$ cat config.mk
export PLATFORM = ihp-sg13g2
export DESIGN_NAME = wb_port_arbiter
export DESIGN_NICKNAME = d
export VERILOG_FILES = /design/src/rtl/wb_port_arbiter.sv
export SDC_FILE = /design/constraint.sdc
export NUM_CORES = 1
export LEC_CHECK = 0
export BUFFER_PORTS_ARGS = -buffer_cell sg13g2_buf_2
export CAP_MARGIN = 10
export CORE_ASPECT_RATIO = 1.2
export CORE_UTILIZATION = 42
export CTS_CLUSTER_DIAMETER = 50
export DETAILED_ROUTE_END_ITERATION = 12
export PLACE_DENSITY = 0.79
export SYNTH_ARGS = -nofsm -noshare
export SYNTH_HDL_FRONTEND = slang
export SYNTH_SLANG_ARGS = --single-unit
$ cat constraint.sdc
create_clock -name clk -period 1.4 [get_ports clk]
set_input_delay 0.28 -clock clk [delete_from_list [all_inputs] [get_ports clk]]
set_output_delay 0.28 -clock clk [all_outputs]
set_load 0.02 [all_outputs]
$ cat src/rtl/wb_port_arbiter.sv
// Round-robin arbiter that funnels NUM_FU write-back requesters into one
// registered register-file write port and emits the scoreboard clear pulse.
module wb_port_arbiter #(
   parameter int NUM_FU     = 4,
   parameter int NUM_REG    = 8,
   parameter int REG_BIT    = 16,
   parameter int REG_ID_BIT = $clog2(NUM_REG),
   parameter int FU_ID_BIT  = $clog2(NUM_FU)
) (
   input  logic                         clk,
   input  logic                         rst_n,
   input  logic [NUM_FU-1:0]            fu_wr_vld,
   output logic [NUM_FU-1:0]            fu_wr_rdy,
   input  logic [NUM_FU*REG_ID_BIT-1:0] fu_wr_reg_id,
   input  logic [NUM_FU*REG_BIT-1:0]    fu_wr_data,
   output logic                         rf_wr_vld,
   input  logic                         rf_wr_rdy,
   output logic [REG_ID_BIT-1:0]        rf_wr_reg_id,
   output logic [REG_BIT-1:0]           rf_wr_data,
   output logic [FU_ID_BIT-1:0]         rf_wr_fu,
   output logic [NUM_REG-1:0]           wb_reg_mask,
   output logic [15:0]                  grant_cnt
);

   logic                  load_en;
   logic                  grant_vld;
   logic [FU_ID_BIT-1:0]  grant_idx;
   logic [FU_ID_BIT-1:0]  rr_ptr;
   logic [FU_ID_BIT-1:0]  next_ptr;
   logic                  accept;
   logic [REG_ID_BIT-1:0] grant_reg_id;
   logic [REG_BIT-1:0]    grant_data;

   assign load_en = !rf_wr_vld || rf_wr_rdy;

   // Scan requesters starting at rr_ptr; the first valid one wins.
   always_comb begin
      int idx;
      grant_vld = 1'b0;
      grant_idx = '0;
      idx       = 0;
      for (int k = 0; k < NUM_FU; k++) begin
         idx = int'(rr_ptr) + k;
         if (idx >= NUM_FU) begin
            idx = idx - NUM_FU;
         end
         if (!grant_vld && fu_wr_vld[FU_ID_BIT'(idx)]) begin
            grant_vld = 1'b1;
            grant_idx = FU_ID_BIT'(idx);
         end
      end
   end

   always_comb begin
      fu_wr_rdy = '0;
      if (grant_vld) begin
         fu_wr_rdy[grant_idx] = load_en;
      end
   end

   assign accept       = grant_vld && load_en;
   assign grant_reg_id = fu_wr_reg_id[grant_idx*REG_ID_BIT +: REG_ID_BIT];
   assign grant_data   = fu_wr_data[grant_idx*REG_BIT +: REG_BIT];
   assign next_ptr     = (grant_idx == FU_ID_BIT'(NUM_FU - 1)) ? '0
                                                               : grant_idx + FU_ID_BIT'(1);

   // Register 0 is a null destination: the request is consumed but nothing is written.
   always_ff @(posedge clk or negedge rst_n) begin
      if (!rst_n) begin
         rf_wr_vld    <= 1'b0;
         rf_wr_reg_id <= '0;
         rf_wr_data   <= '0;
         rf_wr_fu     <= '0;
         rr_ptr       <= '0;
      end else if (accept) begin
         rr_ptr <= next_ptr;
         if (grant_reg_id != '0) begin
            rf_wr_vld    <= 1'b1;
            rf_wr_reg_id <= grant_reg_id;
            rf_wr_data   <= grant_data;
            rf_wr_fu     <= grant_idx;
         end else begin
            rf_wr_vld <= 1'b0;
         end
      end else if (rf_wr_rdy) begin
         rf_wr_vld <= 1'b0;
      end
   end

   always_ff @(posedge clk or negedge rst_n) begin
      if (!rst_n) begin
         grant_cnt <= '0;
      end else if (rf_wr_vld && rf_wr_rdy && (grant_cnt != 16'hFFFF)) begin
         grant_cnt <= grant_cnt + 16'd1;
      end
   end

   always_comb begin
      wb_reg_mask = '0;
      if (rf_wr_vld && rf_wr_rdy) begin
         wb_reg_mask[rf_wr_reg_id] = 1'b1;
      end
   end

endmodule

==> summary.txt, run 1 <==
Pwr dens: 869 mW/mm²
Setup CP Type: flip-flop to flip-flop
Clock root buffer: buf_4
Slew HR: 0.887
Vias in the first global route: 2101
# clock sinks: 40
Gp weighted congestion: 0.597
HP Class: flip-flop to flip-flop
Setup WS post-layout: -0.105 ns
Via count: 1977
Commonest non-fill, non-tap cells in the layout: 136 x buf_2, 38 x dfrbpq_1, 29 x buf_1, 19 x mux2_1, 19 x mux4_1
Multi-input logic area: 0.00197 mm²
Slowest CP cell: dfrbpq_2
Pint: 0.00368 W
Final Cycle Share: 1.08
Starting Density: 0.431
CP max FO: 7
Worst Tran Pin Value: 0.283 ns
Register area share after synthesis: 0.481
CP bufs+invs: 3
RSZ-0062 raised after global routing: true
FF-to-FF Start: rr_ptr[1]
Initial antenna violation count: 0
R2r setup slk: -0.11 ns
Worst path top cell family by delay: multiplexers
IR drop worst, VDD: 0.00839 V
Tapcell Cnt: 0
Area grow syn2layout: 44.3%
Largest net degree at the start of global routing: 9
Sequential share of power: 0.460
Final core utilization: 0.622
GR Overflow Total: 0
Reg area: 0.00196 mm²
Worst-path cell chain: mux2_1, a221oi_1, buf_4, buf_2, mux4_1, nor2_2, a21oi_2, buf_4, mux2_1
Total track usage: 0.0817
Antenna-violating nets left: 0
Vias per cell: 5.45
Post-synth cell types: 30
Most common cell after layout, fill and taps aside: buf_2
DRC violation total after the first TritonRoute iteration: 125
Critical Path End: rf_wr_fu[0]
Switch share: 0.279
Iteration count of the initial detailed-routing pass: 4
Crit start category: flip-flop
Crit path required time: 1.51 ns
Synth warn: 1
Max_cap viols: 0
Final Hold Viols: 0
Leakage: 269 nW
Chip Height: 143 µm
Worst setup path startpoint: rr_ptr[1]
CTS Buffer Depth: 2
Final setup vio count: 23
Final wirelength: 10300 µm
Share of cells above drive strength 1: 0.471
Synth Register Bits: 40
Fmax: 664 MHz
Reg2reg path depth: 9
Worst Path Arrival: 1.61 ns
Clock insertion delay at the later pin of the skew report: 0.22 ns
Proportion of power drawn by the clock network: 0.093
Max-fanout violation count: 0
Worst Hold Path Cells: 1
Failing checks: negative setup slack
Drt drc: 0
TritonCTS clock tree: done
Fill count: 484
Comb power frac: 0.447
Core box area: 0.00945 mm²
Fin. max-slew vios: 0
Die width: 125 µm
Reg2reg end: rf_wr_fu[0]
Critical path depth: 9
Min Tclk post-route: 1.51 ns
Wirelength per Cell: 28.4 µm
CTS hold repair buffers: 0
Global-route wire length before repair: 15500 µm
Cell count after synthesis: 183
Die area: 0.0178 mm²
N_diodes: 0
H-tree levels: 3
Avg Cell Area, Syn: 22.2 µm²
I/O Buffers: 132
Nets: 448
Final HPWL DP: 8490 µm
CP Capture Type: flip-flop
# rows: 28
Cts bufs inserted: 9
Clk pin slew, worst setup/hold paths: 0.04 ns
Top_reg_cell synth: dfrbpq_1
Post-Synthesis Net Count: 266
I/O pins: 133
Crit path largest cell delay: 0.20 ns
Post-synthesis cell area: 0.00407 mm²
Clock Skew: 0.00263 ns
Status: finished with violations
Switching power: 0.00142 W
Pre-CTS setup slack: -0.0958 ns
worst register-to-register path: stages, from the launching register on:
cell and delay, ns:
dfrbpq_2 0.20, mux2_1 0.16, a221oi_1 0.15, buf_4 0.14
buf_2 0.11, mux4_1 0.14, nor2_2 0.05, a21oi_2 0.11
buf_4 0.16, mux2_1 0.16
registers in the layout, indices dropped and copies added, names as in the netlist:
name and cells:
grant_cnt 16, rf_wr_vld 1, rf_wr_data 16, rf_wr_fu 2
rf_wr_reg_id 3, rr_ptr 2
worst min path at each step:
stage / startpoint / end / slack [ns]
2_1_floorplan: rr_ptr[0] / rr_ptr[0] / 0.32
3_3_place_gp: grant_cnt[11] / grant_cnt[11] / 0.28
3_5_place_dp: grant_cnt[5] / grant_cnt[5] / 0.28
4_1_cts: grant_cnt[5] / grant_cnt[5] / 0.30
5_1_grt: grant_cnt[5] / grant_cnt[5] / 0.31
6_report: grant_cnt[5] / grant_cnt[5] / 0.29
area by class of cell:
class | count | share of cell area
multi-input cells | 127 | 0.335
flip-flops and latches | 40 | 0.334
repair buffers | 178 | 0.299
clock buffers | 9 | 0.0222
inverters | 9 | 0.00957
logic make-up after synthesis:
| group | after synthesis | share of synthesized area |
|---|---|---|
| buf+inv | 16 | 0.0401 |
| xor+xnor | 15 | 0.0535 |
| compound gates | 17 | 0.0437 |
| simple gates | 57 | 0.119 |
| flops | 40 | 0.481 |
| mux | 38 | 0.262 |
power groups by stage:
stage	Combinational (W)	Clock, W	Sequential (W)
4_1_cts	0.00226	0.000495	0.00236
3_3_place_gp	0.00212	0	0.00236
2_1_floorplan	0.00116	0	0.00256
6_report	0.00228	0.000474	0.00235
5_1_grt	0.00244	0.000540	0.00240
3_5_place_dp	0.00218	0	0.00236
routing by layer:
layer / GRT usage / part of all wire / wire length [µm]
Metal4: 0 / 0.023 / 241
Metal2: 0.221 / 0.54 / 5570
Metal3: 0.120 / 0.44 / 4480
Metal5: 0 / 0 / 0
through the flow:
step	cells	setup TNS (ns)	hold WS, ns	total power (W)	area [µm²]
3_3_place_gp	343	-0.964	0.279	0.00448	5590
5_1_grt	363	-4.49	0.310	0.00538	5880
3_5_place_dp	343	-1.59	0.280	0.00454	5590
2_1_floorplan	183	-0.392	0.324	0.00372	4090
6_report	363	-1.82	0.290	0.00510	5880
4_1_cts	362	-1.19	0.297	0.00512	5850
what timing repair did:
| item | CTS | global route |
|---|---|---|
| gates resized for setup | 7 | 2 |
| setup buffers | 10 | 2 |
| pin swaps | 3 | 3 |
| setup endpoints to repair | 13 | 30 |
cells in the mapped netlist (3+ instances only):
library cell  number  share of area
a21oi_1            6          0.013
buf_2              3         0.0067
dfrbpq_1          40           0.48
inv_1              7         0.0094
mux2_1            19          0.085
mux4_1            19           0.18
nand2_1            9          0.016
nand2b_1           3         0.0067
nand3_1            8          0.018
nor2_1            18          0.032
nor3_1             6          0.013
o21ai_1            5          0.011
or2_1              3         0.0067
xnor2_1            9          0.032
xor2_1             6          0.021
Power figures use the tool's default switching activity.
==> run 2, diff against run 1 <==
--- a/config.mk
+++ b/config.mk
@@ -12,6 +12,7 @@
 export CTS_CLUSTER_DIAMETER = 50
 export DETAILED_ROUTE_END_ITERATION = 12
 export PLACE_DENSITY = 0.79
+export RECOVER_POWER = 100
 export SYNTH_ARGS = -nofsm -noshare
 export SYNTH_HDL_FRONTEND = slang
 export SYNTH_SLANG_ARGS = --single-unit
==> run 2 against run 1 <==
  * The flow still finishes with violations (negative setup slack)
  * Combinational power is 4% lower
  * Clock skew about the same
  * Worst hold slack lost 0.0016 ns
  * First-iteration DRC count decreased by 16%
  * Non-clock buffer count stayed put
  * Wire length shrank 0.51%
  * Critical endpoint is now rf_wr_fu[1]
  * Largest power group unchanged
==> summary.txt, run 2 (synthesized netlist as in run 1, its figures left out) <==
Global-route wire length before repair: 15500 µm
Worst Tran Pin Value: 0.282 ns
R2r setup slk: -0.12 ns
Slowest CP cell: dfrbpq_2
Fin. max-slew vios: 0
Worst path top cell family by delay: multiplexers
I/O pins: 133
Clk pin slew, worst setup/hold paths: 0.04 ns
Final HPWL DP: 8490 µm
# clock sinks: 40
IR drop worst, VDD: 0.00788 V
Final wirelength: 10200 µm
TritonCTS clock tree: done
Wirelength per Cell: 28.2 µm
Initial antenna violation count: 0
RSZ-0062 raised after global routing: true
Final Cycle Share: 1.09
Max_cap viols: 0
Failing checks: negative setup slack
HP Class: flip-flop to flip-flop
Setup WS post-layout: -0.123 ns
Setup CP Type: flip-flop to flip-flop
CP Capture Type: flip-flop
Layer with the highest usage: Metal2
GR Overflow Total: 0
Share of cells above drive strength 1: 0.358
Via count: 1968
Crit path largest cell delay: 0.20 ns
Starting Density: 0.431
Crit path required time: 1.51 ns
Max-fanout violation count: 0
Grt Metal4 use: 0
Pwr dens: 867 mW/mm²
Tapcell Cnt: 0
Vias in the first global route: 2101
Crit start category: flip-flop
Fmax: 657 MHz
Clock insertion delay at the later pin of the skew report: 0.22 ns
N_diodes: 0
Worst-path cell chain: mux2_1, a221oi_1, buf_4, buf_2, mux4_1, nor2_2, a21oi_2, buf_4, mux2_1
Worst Path Arrival: 1.63 ns
I/O Buffers: 132
DRC violation total after the first TritonRoute iteration: 105
Die area: 0.0178 mm²
Final setup vio count: 23
Antenna-violating nets left: 0
Cts bufs inserted: 9
Vias per cell: 5.42
Most common cell after layout, fill and taps aside: buf_2
Setup TNS: -2.18 ns
Final Hold Viols: 0
Die width: 125 µm
Min Tclk post-route: 1.52 ns
Clock root buffer: buf_4
CP bufs+invs: 3
Total track usage: 0.0817
H-tree levels: 3
Chip Height: 143 µm
Iteration count of the initial detailed-routing pass: 4
Commonest non-fill, non-tap cells in the layout: 96 x buf_2, 70 x buf_1, 38 x dfrbpq_1, 19 x mux2_1, 19 x mux4_1
Core box area: 0.00945 mm²
Largest net degree at the start of global routing: 9
Area grow syn2layout: 42.1%
Slew HR: 0.887
# rows: 28
Nets: 448
CTS Buffer Depth: 2
Leakage: 268 nW
GRT Metal2 Usage: 0.221
CP max FO: 7
Status: finished with violations
Biggest regs: grant_cnt x16, rf_wr_data x16, rf_wr_reg_id x3
Metal3 global-route usage: 0.120
Drt drc: 0
Clock Skew: 0.00264 ns
Pre-CTS setup slack: -0.0958 ns
Gp weighted congestion: 0.597
==> run 2: cell count changes in the layout (fill, tap and decap cells not counted) <==
cell   change
buf_2     -40
buf_8      -1
buf_1     +41
==> run 2: power breakdown <==
group	switching (W)	internal, W
clock	0.000240	0.000235
sequential	0.000196	0.00215
combinational	0.000984	0.00121
==> run 2: metal layers <==
layer	wire length, µm	vias up
Metal5	0	-
Metal2	5610	864
Metal3	4470	22
Metal1	-	1082
Metal4	166	0
==> run 2: path summary, 6_finish.rpt <==
path                                    from              to  cells after the start
worst min register to register  grant_cnt[5]    grant_cnt[5]                      1
worst min-delay path            grant_cnt[5]    grant_cnt[5]                      1
worst max-delay path               rr_ptr[1]     rf_wr_fu[1]                      9
min in group asynchronous              rst_n  rf_wr_data[13]                      1
worst max register to register     rr_ptr[1]     rf_wr_fu[1]                      9
max in group asynchronous              rst_n   rf_wr_data[2]                      3
==> run 2: through the flow <==
step | instances | total power (W) | util | instance area [µm²] | hold slack, ns
finish | 363 | 0.00502 | 0.612 | 5790 | 0.289
global route | 363 | 0.00529 | 0.612 | 5790 | 0.309
CTS | 362 | 0.00512 | 0.619 | 5850 | 0.297
detailed placement | 343 | 0.00454 | 0.591 | 5590 | 0.280
global placement | 343 | 0.00448 | 0.591 | 5590 | 0.279
floorplan | 183 | 0.00372 | - | 4090 | 0.324
==> run 2: worst register-to-register path: stages, from the launching register on <==
cell	delay (ns)
dfrbpq_2	0.20
mux2_1	0.16
a221oi_1	0.16
buf_4	0.15
buf_2	0.11
mux4_1	0.14
nor2_2	0.05
a21oi_2	0.11
buf_4	0.16
mux2_1	0.17
==> run 2: final cells by class <==
cell class | instances | area, µm²
fillers | 500 | 3660
inverters | 9 | 56.2
flip-flops and latches | 40 | 1960
clock buffers | 9 | 131
repair buffers | 178 | 1670
multi-input cells | 127 | 1970
==> run 2: what timing repair did <==
item / CTS / global route
setup buffers: 10 / 2
resized for setup: 7 / 2
endpoints found under the setup margin: 13 / 30
hold buffers: 0 / 0
pin swaps: 3 / 3
==> run 3, diff against run 2 <==
==> constraint.sdc (replaced) <==
create_clock -name clk -period 1.4 [get_ports clk]
set_input_delay 0.21 -clock clk [delete_from_list [all_inputs] [get_ports clk]]
set_output_delay 0.21 -clock clk [all_outputs]
set_load 0.02 [all_outputs]
==> run 3 against run 2 <==
  * The run still ends with negative setup slack unresolved
  * Largest cell class unchanged
  * Sequential share of layout area up 0.063 points
  * Via count up 0.51%
  * Design area about the same
  * Worst hold slack worse by 0.016 ns
  * Fmax up 5.5%
  * Largest power group unchanged
==> summary.txt, run 3 (synthesized netlist as in run 1, its figures left out) <==
Leakage: 269 nW
R2r setup slk: -0.04 ns
Pint: 0.00355 W
Dpl cell area: 0.00548 mm²
Final Cell Area: 0.00578 mm²
CTS hold repair buffers: 0
Setup CP Type: flip-flop to flip-flop
Sequential share of power: 0.473
RSZ-0062 raised after global routing: true
Max_cap viols: 0
Starting Density: 0.431
H-tree levels: 3
Fin. max-slew vios: 0
Chip Height: 143 µm
Switching power: 0.00143 W
Max-fanout violation count: 0
Tapcell Cnt: 0
Setup WS post-layout: -0.0437 ns
Slowest CP cell: dfrbpq_2
I/O pins: 133
GR Overflow Total: 0
# clock sinks: 40
Reg area: 0.00197 mm²
Crit path required time: 1.51 ns
Failing checks: negative setup slack
Crit start category: flip-flop
N_diodes: 0
CTS Buffer Depth: 2
Fmax: 693 MHz
Global-route wire length before repair: 15400 µm
DRC violation total after the first TritonRoute iteration: 124
Antenna-violating nets left: 0
TritonCTS clock tree: done
Routed Metal3 length: 4860 µm
# rows: 28
Vias per cell: 5.36
Fill count: 496
Die area: 0.0178 mm²
Wirelength per Cell: 27.4 µm
Largest net degree at the start of global routing: 9
Most common cell after layout, fill and taps aside: buf_2
Nets: 454
Most common cell on crit path: mux2_1
Crit path largest cell delay: 0.21 ns
Multi-input logic area: 0.00199 mm²
Hold slack: 0.272 ns
Via count: 1978
Gp weighted congestion: 0.618
Final wirelength: 10100 µm
Initial antenna violation count: 0
I/O Buffers: 132
Total track usage: 0.0806
Drt drc: 0
Final Hold Viols: 0
Clock root buffer: buf_4
Switch share: 0.286
Biggest regs: grant_cnt x16, rf_wr_data x16, rf_wr_reg_id x3
Status: finished with violations
DRT Metal2 WL: 5180 µm
Area grow syn2layout: 42.0%
Worst Tran Pin Value: 0.242 ns
Vias in the first global route: 2246
Die width: 125 µm
Proportion of power drawn by the clock network: 0.096
IR drop worst, VDD: 0.00487 V
Comb power frac: 0.431
Clk pin slew, worst setup/hold paths: 0.04 ns
Cts bufs inserted: 9
Worst Path Arrival: 1.55 ns
Metal4 WL: 73 µm
Share of cells above drive strength 1: 0.369
Min Tclk post-route: 1.44 ns
Worst-path cell chain: mux2_1, a221oi_1, buf_2, mux4_1, nor2_2, a21oi_2, buf_8, mux2_1
Slew HR: 0.904
HP Class: input pin to flip-flop
Clock Skew: 0.00332 ns
Final Cycle Share: 1.03
Pwr dens: 862 mW/mm²
CP Capture Type: flip-flop
Commonest non-fill, non-tap cells in the layout: 99 x buf_2, 77 x buf_1, 37 x dfrbpq_1, 19 x mux2_1, 19 x mux4_1
Clock insertion delay at the later pin of the skew report: 0.22 ns
Core box area: 0.00945 mm²
Final HPWL DP: 8340 µm
CP max FO: 6
Iteration count of the initial detailed-routing pass: 4
Final setup vio count: 18
==> run 3: metrics by stage <==
step	setup slack, ns	power (W)	cells	util	setup TNS [ns]
floorplan	0.0186	0.00371	183	-	0
global placement	-0.0540	0.00440	344	0.580	-0.687
detailed placement	-0.110	0.00446	344	0.580	-1.37
CTS	-0.00773	0.00503	360	0.606	-0.0166
global route	-0.124	0.00524	369	0.612	-2.46
finish	-0.0437	0.00498	369	0.612	-0.544
==> run 3: worst max-delay path, delay by kind of cell, from the launching register on <==
kind	cells	cell delay [ns]
buffers and inverters	2	0.28
muxes	3	0.45
and+or+nand+nor	1	0.06
DFF	1	0.21
AOI/OAI and AO/OA	2	0.32
==> run 3: layout make-up <==
cell class / instances / share of cell area
clock buffers: 9 / 0.0226
inverters: 9 / 0.00942
multi-input cells: 127 / 0.345
flip-flops and latches: 40 / 0.340
repair buffers: 184 / 0.283
==> run 3: worst paths after layout <==
kind / start / to / depth (start not counted)
min in group asynchronous: rst_n / rf_wr_reg_id[0] / 1
max reg2reg: rr_ptr[1] / rf_wr_fu[0] / 8
max in group asynchronous: rst_n / rf_wr_data[12] / 3
min: rf_wr_rdy / grant_cnt[0] / 4
max: rr_ptr[1] / rf_wr_fu[0] / 8
min reg2reg: grant_cnt[4] / grant_cnt[4] / 1
==> run 3: repair_timing <==
action / in CTS / in global routing
pin swaps: 1 / 8
setup buffers: 7 / 10
endpoints found under the setup margin: 21 / 27
resized for setup: 11 / 12
==> run 3: per-layer routing <==
layer,vias up,share of wire,GRT usage
Metal1,1087,-,-
Metal2,878,0.51,0.199
Metal4,0,0.0072,0
Metal3,13,0.48,0.132
Metal5,-,0,0
==> run 3: power groups by stage <==
stage               Sequential (W)  Combinational (W)  Clock, W
finish                     0.00235            0.00215  0.000478
global route               0.00240            0.00231  0.000536
CTS                        0.00236            0.00218  0.000492
detailed placement         0.00237            0.00209         0
global placement           0.00236            0.00204         0
floorplan                  0.00256            0.00116         0
